## src/rtl/fifo_pop_ctrl.sv

```systemverilog
// Read-side FIFO controller: pops the FIFO head into a 2-entry skid buffer and
// presents the words in order on a valid/ready stream at up to one word per cycle.
module fifo_pop_ctrl #(
    parameter int bits  = 32,
    parameter int cnt_w = 16
) (
    input  logic             clk,
    input  logic             rst,
    input  logic             en,
    input  logic [bits-1:0]  fifo_dout,
    input  logic             fifo_pndng,
    output logic             fifo_pop,
    output logic [bits-1:0]  out_data,
    output logic             out_valid,
    input  logic             out_ready,
    output logic [cnt_w-1:0] pop_count,
    output logic             idle
);

    typedef enum logic [1:0] {
        S_EMPTY = 2'd0,
        S_ONE   = 2'd1,
        S_TWO   = 2'd2
    } state_t;

    state_t           state_q;
    logic [bits-1:0]  e0_q;
    logic [bits-1:0]  e1_q;
    logic [cnt_w-1:0] cnt_q;
    logic [cnt_w-1:0] cnt_d;
    logic             fire;

    // Popping stops only when both entries are full, so pops never wait on out_ready.
    assign fifo_pop  = en & fifo_pndng & (state_q != S_TWO) & ~rst;
    assign fire      = out_valid & out_ready;
    assign cnt_d     = cnt_q + {{(cnt_w-1){1'b0}}, 1'b1};

    assign out_valid = (state_q != S_EMPTY);
    assign out_data  = e0_q;
    assign pop_count = cnt_q;
    assign idle      = (state_q == S_EMPTY) & ~fifo_pndng;

    always_ff @(posedge clk or posedge rst) begin
        if (rst) begin
            state_q <= S_EMPTY;
            e0_q    <= '0;
            e1_q    <= '0;
            cnt_q   <= '0;
        end else begin
            if (fifo_pop) begin
                cnt_q <= cnt_d;
            end
            case (state_q)
                S_EMPTY: begin
                    if (fifo_pop) begin
                        e0_q    <= fifo_dout;
                        state_q <= S_ONE;
                    end
                end
                S_ONE: begin
                    if (fifo_pop && fire) begin
                        e0_q <= fifo_dout;
                    end else if (fifo_pop) begin
                        e1_q    <= fifo_dout;
                        state_q <= S_TWO;
                    end else if (fire) begin
                        state_q <= S_EMPTY;
                    end
                end
                S_TWO: begin
                    if (fire) begin
                        e0_q    <= e1_q;
                        state_q <= S_ONE;
                    end
                end
                default: begin
                    state_q <= S_EMPTY;
                end
            endcase
        end
    end

endmodule

```

## config.mk

```make
export PLATFORM = ihp-sg13g2
export DESIGN_NAME = fifo_pop_ctrl
export DESIGN_NICKNAME = d
export VERILOG_FILES = /design/src/rtl/fifo_pop_ctrl.sv
export SDC_FILE = /design/constraint.sdc
export NUM_CORES = 1
export LEC_CHECK = 0
export BUFFER_PORTS_ARGS = -buffer_cell sg13g2_buf_2
export CAP_MARGIN = 20
export CELL_PAD_IN_SITES_DETAIL_PLACEMENT = 1
export CELL_PAD_IN_SITES_GLOBAL_PLACEMENT = 2
export CORE_MARGIN = 24
export CORE_UTILIZATION = 38
export CTS_BUF_LIST = sg13g2_buf_8
export DETAILED_ROUTE_END_ITERATION = 7
export PLACE_DENSITY_LB_ADDON = 0.12
export SETUP_SLACK_MARGIN = 0.1
export SLEW_MARGIN = 20
export SYNTH_ARGS = -nofsm -noshare
export SYNTH_HDL_FRONTEND = slang
export SYNTH_SLANG_ARGS = --single-unit
```

## constraint.sdc

```tcl
create_clock -name clk -period 2.87 [get_ports clk]
set_input_delay 0.574 -clock clk [delete_from_list [all_inputs] [get_ports clk]]
set_output_delay 0.574 -clock clk [all_outputs]
set_load 0.03 [all_outputs]
```

==> results by group <==
Outcome
  – Outcome: finished with violations
  – Violations in the final reports: fanout limit

Timing
  – Hold_ws: 281 ps
  – Ratio of final minimum period to clock period: 67.8%
  – Max Fclk: 514 MHz
  – Relative max-transition margin: 86.0%
  – Number of hold violations in the final report: 0
  – Max-fanout violation count: 1
  – Tmin final: 1940 ps
  – Final setup violation count: 0
  – Setup TNS: 0 ps
  – Final Max Tran Viols: 0
  – Worst Max-Slew Pin Slew: 352 ps
  – RSZ-0062 raised after global routing: no
  – Worst-case clock skew: 2.64 ps

Detailed routing
  – Length of the first detailed-routing pass in iterations: 4
  – Routed via count: 2499
  – Post-route antenna net violation count: 0
  – Average wire per cell in the routed design: 28.7 microns
  – DRC marker count from the first detailed-route iteration: 145
  – Routed wire length: 12.9 mm
  – Via density: 5.54
  – DRC violations left: 0

Worst setup path
  – Maximum net fanout on the critical path: 7
  – Crit path capture type: output port
  – Data required, critical path: 2300 ps
  – Critical path class: input pin to output port
  – Startpoint Class: input pin
  – Reg2Reg Depth: 6
  – Arrival time at the worst endpoint: 1370 ps

Clocking
  – Post-CTS resize count: 0
  – Clock tree root driver cell: sg13g2_buf_8
  – Total of hold buffers inserted after clock tree synthesis: 0
  – Cts bufs inserted: 17
  – Clock tree from TritonCTS: built
  – Clock slew at the register clock pins of the worst setup and hold paths: 30 ps
  – Deepest clock path buffer count: 2
  – Worst-Skew Late Latency: 230 ps
  – CTS Sinks: 82
  – Post-CTS setup buffers: 0
  – Htree depth: 4

Cells and area
  – Footprint of the multi-input gates: 1910 sq um
  – Inserted Diodes: 0
  – Area growth from synthesis to layout: 19.3%
  – Storage cell area: 4020 sq um
  – Final non-filler cell total: 451
  – Nets: 476
  – Fraction of layout instances using a drive strength above 1: 24.2%
  – # fillers: 1107
  – Final core area utilization: 46.4%

Synth
  – Most frequent cell after synthesis: sg13g2_dfrbpq_1
  – Synth Flop Type: sg13g2_dfrbpq_1
  – Synthesis Warnings: 1
  – Top cell type by total area after synthesis: sg13g2_dfrbpq_1
  – Most frequent cells after synthesis: sg13g2_dfrbpq_1, sg13g2_inv_1, sg13g2_nor2_1, sg13g2_a221oi_1, sg13g2_mux2_1
  – Avg Inst Size Synth: 20.4 sq um
  – Portion of synthesized cell area occupied by the leading cell type: 61.6%
  – Distinct cell type count after synthesis: 26
  – Synthesized area: 6520 sq um
  – Number of instances in the synthesized netlist: 320
  – Synth top area cells: sg13g2_dfrbpq_1, sg13g2_mux2_1, sg13g2_a221oi_1
  – Syn nets: 357
  – Post-synthesis sequential element count: 82
  – Sequential area share after synthesis: 61.6%

Power and ir drop
  – Leakage Power: 571 nW
  – Max IR drop VDD: 4.99 mV
  – Cell area power density: 411 nW/um^2

Die
  – Placeable core region: 16800 sq um
  – Area enclosed by the die boundary: 32000 sq um
  – I/O pin cnt: 88
  – FP Rows: 34
  – X dimension of the die: 179 microns
  – N_taps: 0
  – Initial core utilization: 38.9%
  – Chip height: 179 microns

GRT
  – First-pass GRT wire length: 19.9 mm
  – Gr ovfl total: 0
  – Number of antenna violations at the first check in global routing: 0
  – Overall Global Routing Usage: 5.67%
  – Via count of the first global-routing pass: 2864
  – Largest net degree at the start of global routing: 17

Placement
  – Placed wire-length estimate after detailed placement: 10.3 mm
  – Port Buffer Count: 87
  – Placed Cells: 420
  – Routability congestion estimate: 0.505

Hold path
  – Tightest Hold Check Type: register to register
  – Hold Path Depth: 1

Run
  – Max-cap check violation count: 0
## metal layers
metal   up-vias  routed length (microns)  track usage, %
Metal3        4                     5610            8.92
Metal1     1376                        -               -
Metal2     1119                     7300            14.4
Metal4        0                       32               0
Metal5        -                        0               0
## report_power, final
group | internal [mW] | switching, mW
Combinational | 0.203 | 0.272
Clock | 0.446 | 0.303
Sequential | 1.87 | 0.101
Total | 2.52 | 0.677
## path summary, 6_finish.rpt
check                                 to  slack, ps     startpoint
max                             fifo_pop        930            rst
min                        pop_count[15]        280  pop_count[15]
max reg2reg                 out_data[22]       1540     state_q[1]
min reg2reg                pop_count[15]        280  pop_count[15]
max in group asynchronous       e1_q[24]       1470            rst
min in group asynchronous        e1_q[7]        700            rst
## kinds of logic (layout without fill, tap and decap cells)
logic type             count (synthesis)  after routing  synth area share (%)
AO/OA/AOI/OAI                         36             36                  7.70
XOR/XNOR                              16             16                  3.56
buffers and inverters                 85            216                  9.12
flip-flops                            82             82                  61.6
multiplexers                          33             33                  9.21
AND/OR/NAND/NOR                       68             68                  8.82
## state kept, by name, summed over array words and instances (netlist names)
signal	count
pop_count	16
e1_q	32
out_data	32
state_q	2
## placed cells by master, fill, tap and decap left out, drive strengths merged, types with 2 or more instances in the layout
master and n:
dfrbpq 82, o21ai 2, buf 133, xnor2 13, and2 3, xor2 3, nand3 7, a221oi 32
nor2 37, mux2 33, nand2 10, nand4 3, inv 83, nor3 3
## metrics by stage
| stage | setup WS [ps] | power [mW] | instance area, sq um |
|---|---|---|---|
| 2_1_floorplan | 667 | 2.28 | 6520 |
| 3_3_place_gp | 886 | 2.47 | 7300 |
| 3_5_place_dp | 776 | 2.48 | 7300 |
| 4_1_cts | 918 | 3.24 | 7780 |
| 5_1_grt | 815 | 3.34 | 7780 |
| 6_report | 925 | 3.20 | 7780 |
## area by class of cell
| cell class | instances | area share [%] |
|---|---|---|
| Sequential cell | 82 | 51.6 |
| Multi-Input combinational cell | 153 | 24.6 |
| Clock inverter | 14 | 0.979 |
| Inverter | 69 | 4.83 |
| Timing Repair Buffer | 116 | 12.8 |
| Clock buffer | 17 | 5.15 |
## critical path: stages
cell             delay [ps]
sg13g2_buf_2             60
sg13g2_nand3b_1         320
sg13g2_nor2_1           240
sg13g2_buf_2            180
Note: power is estimated with default switching activity, not from simulation.
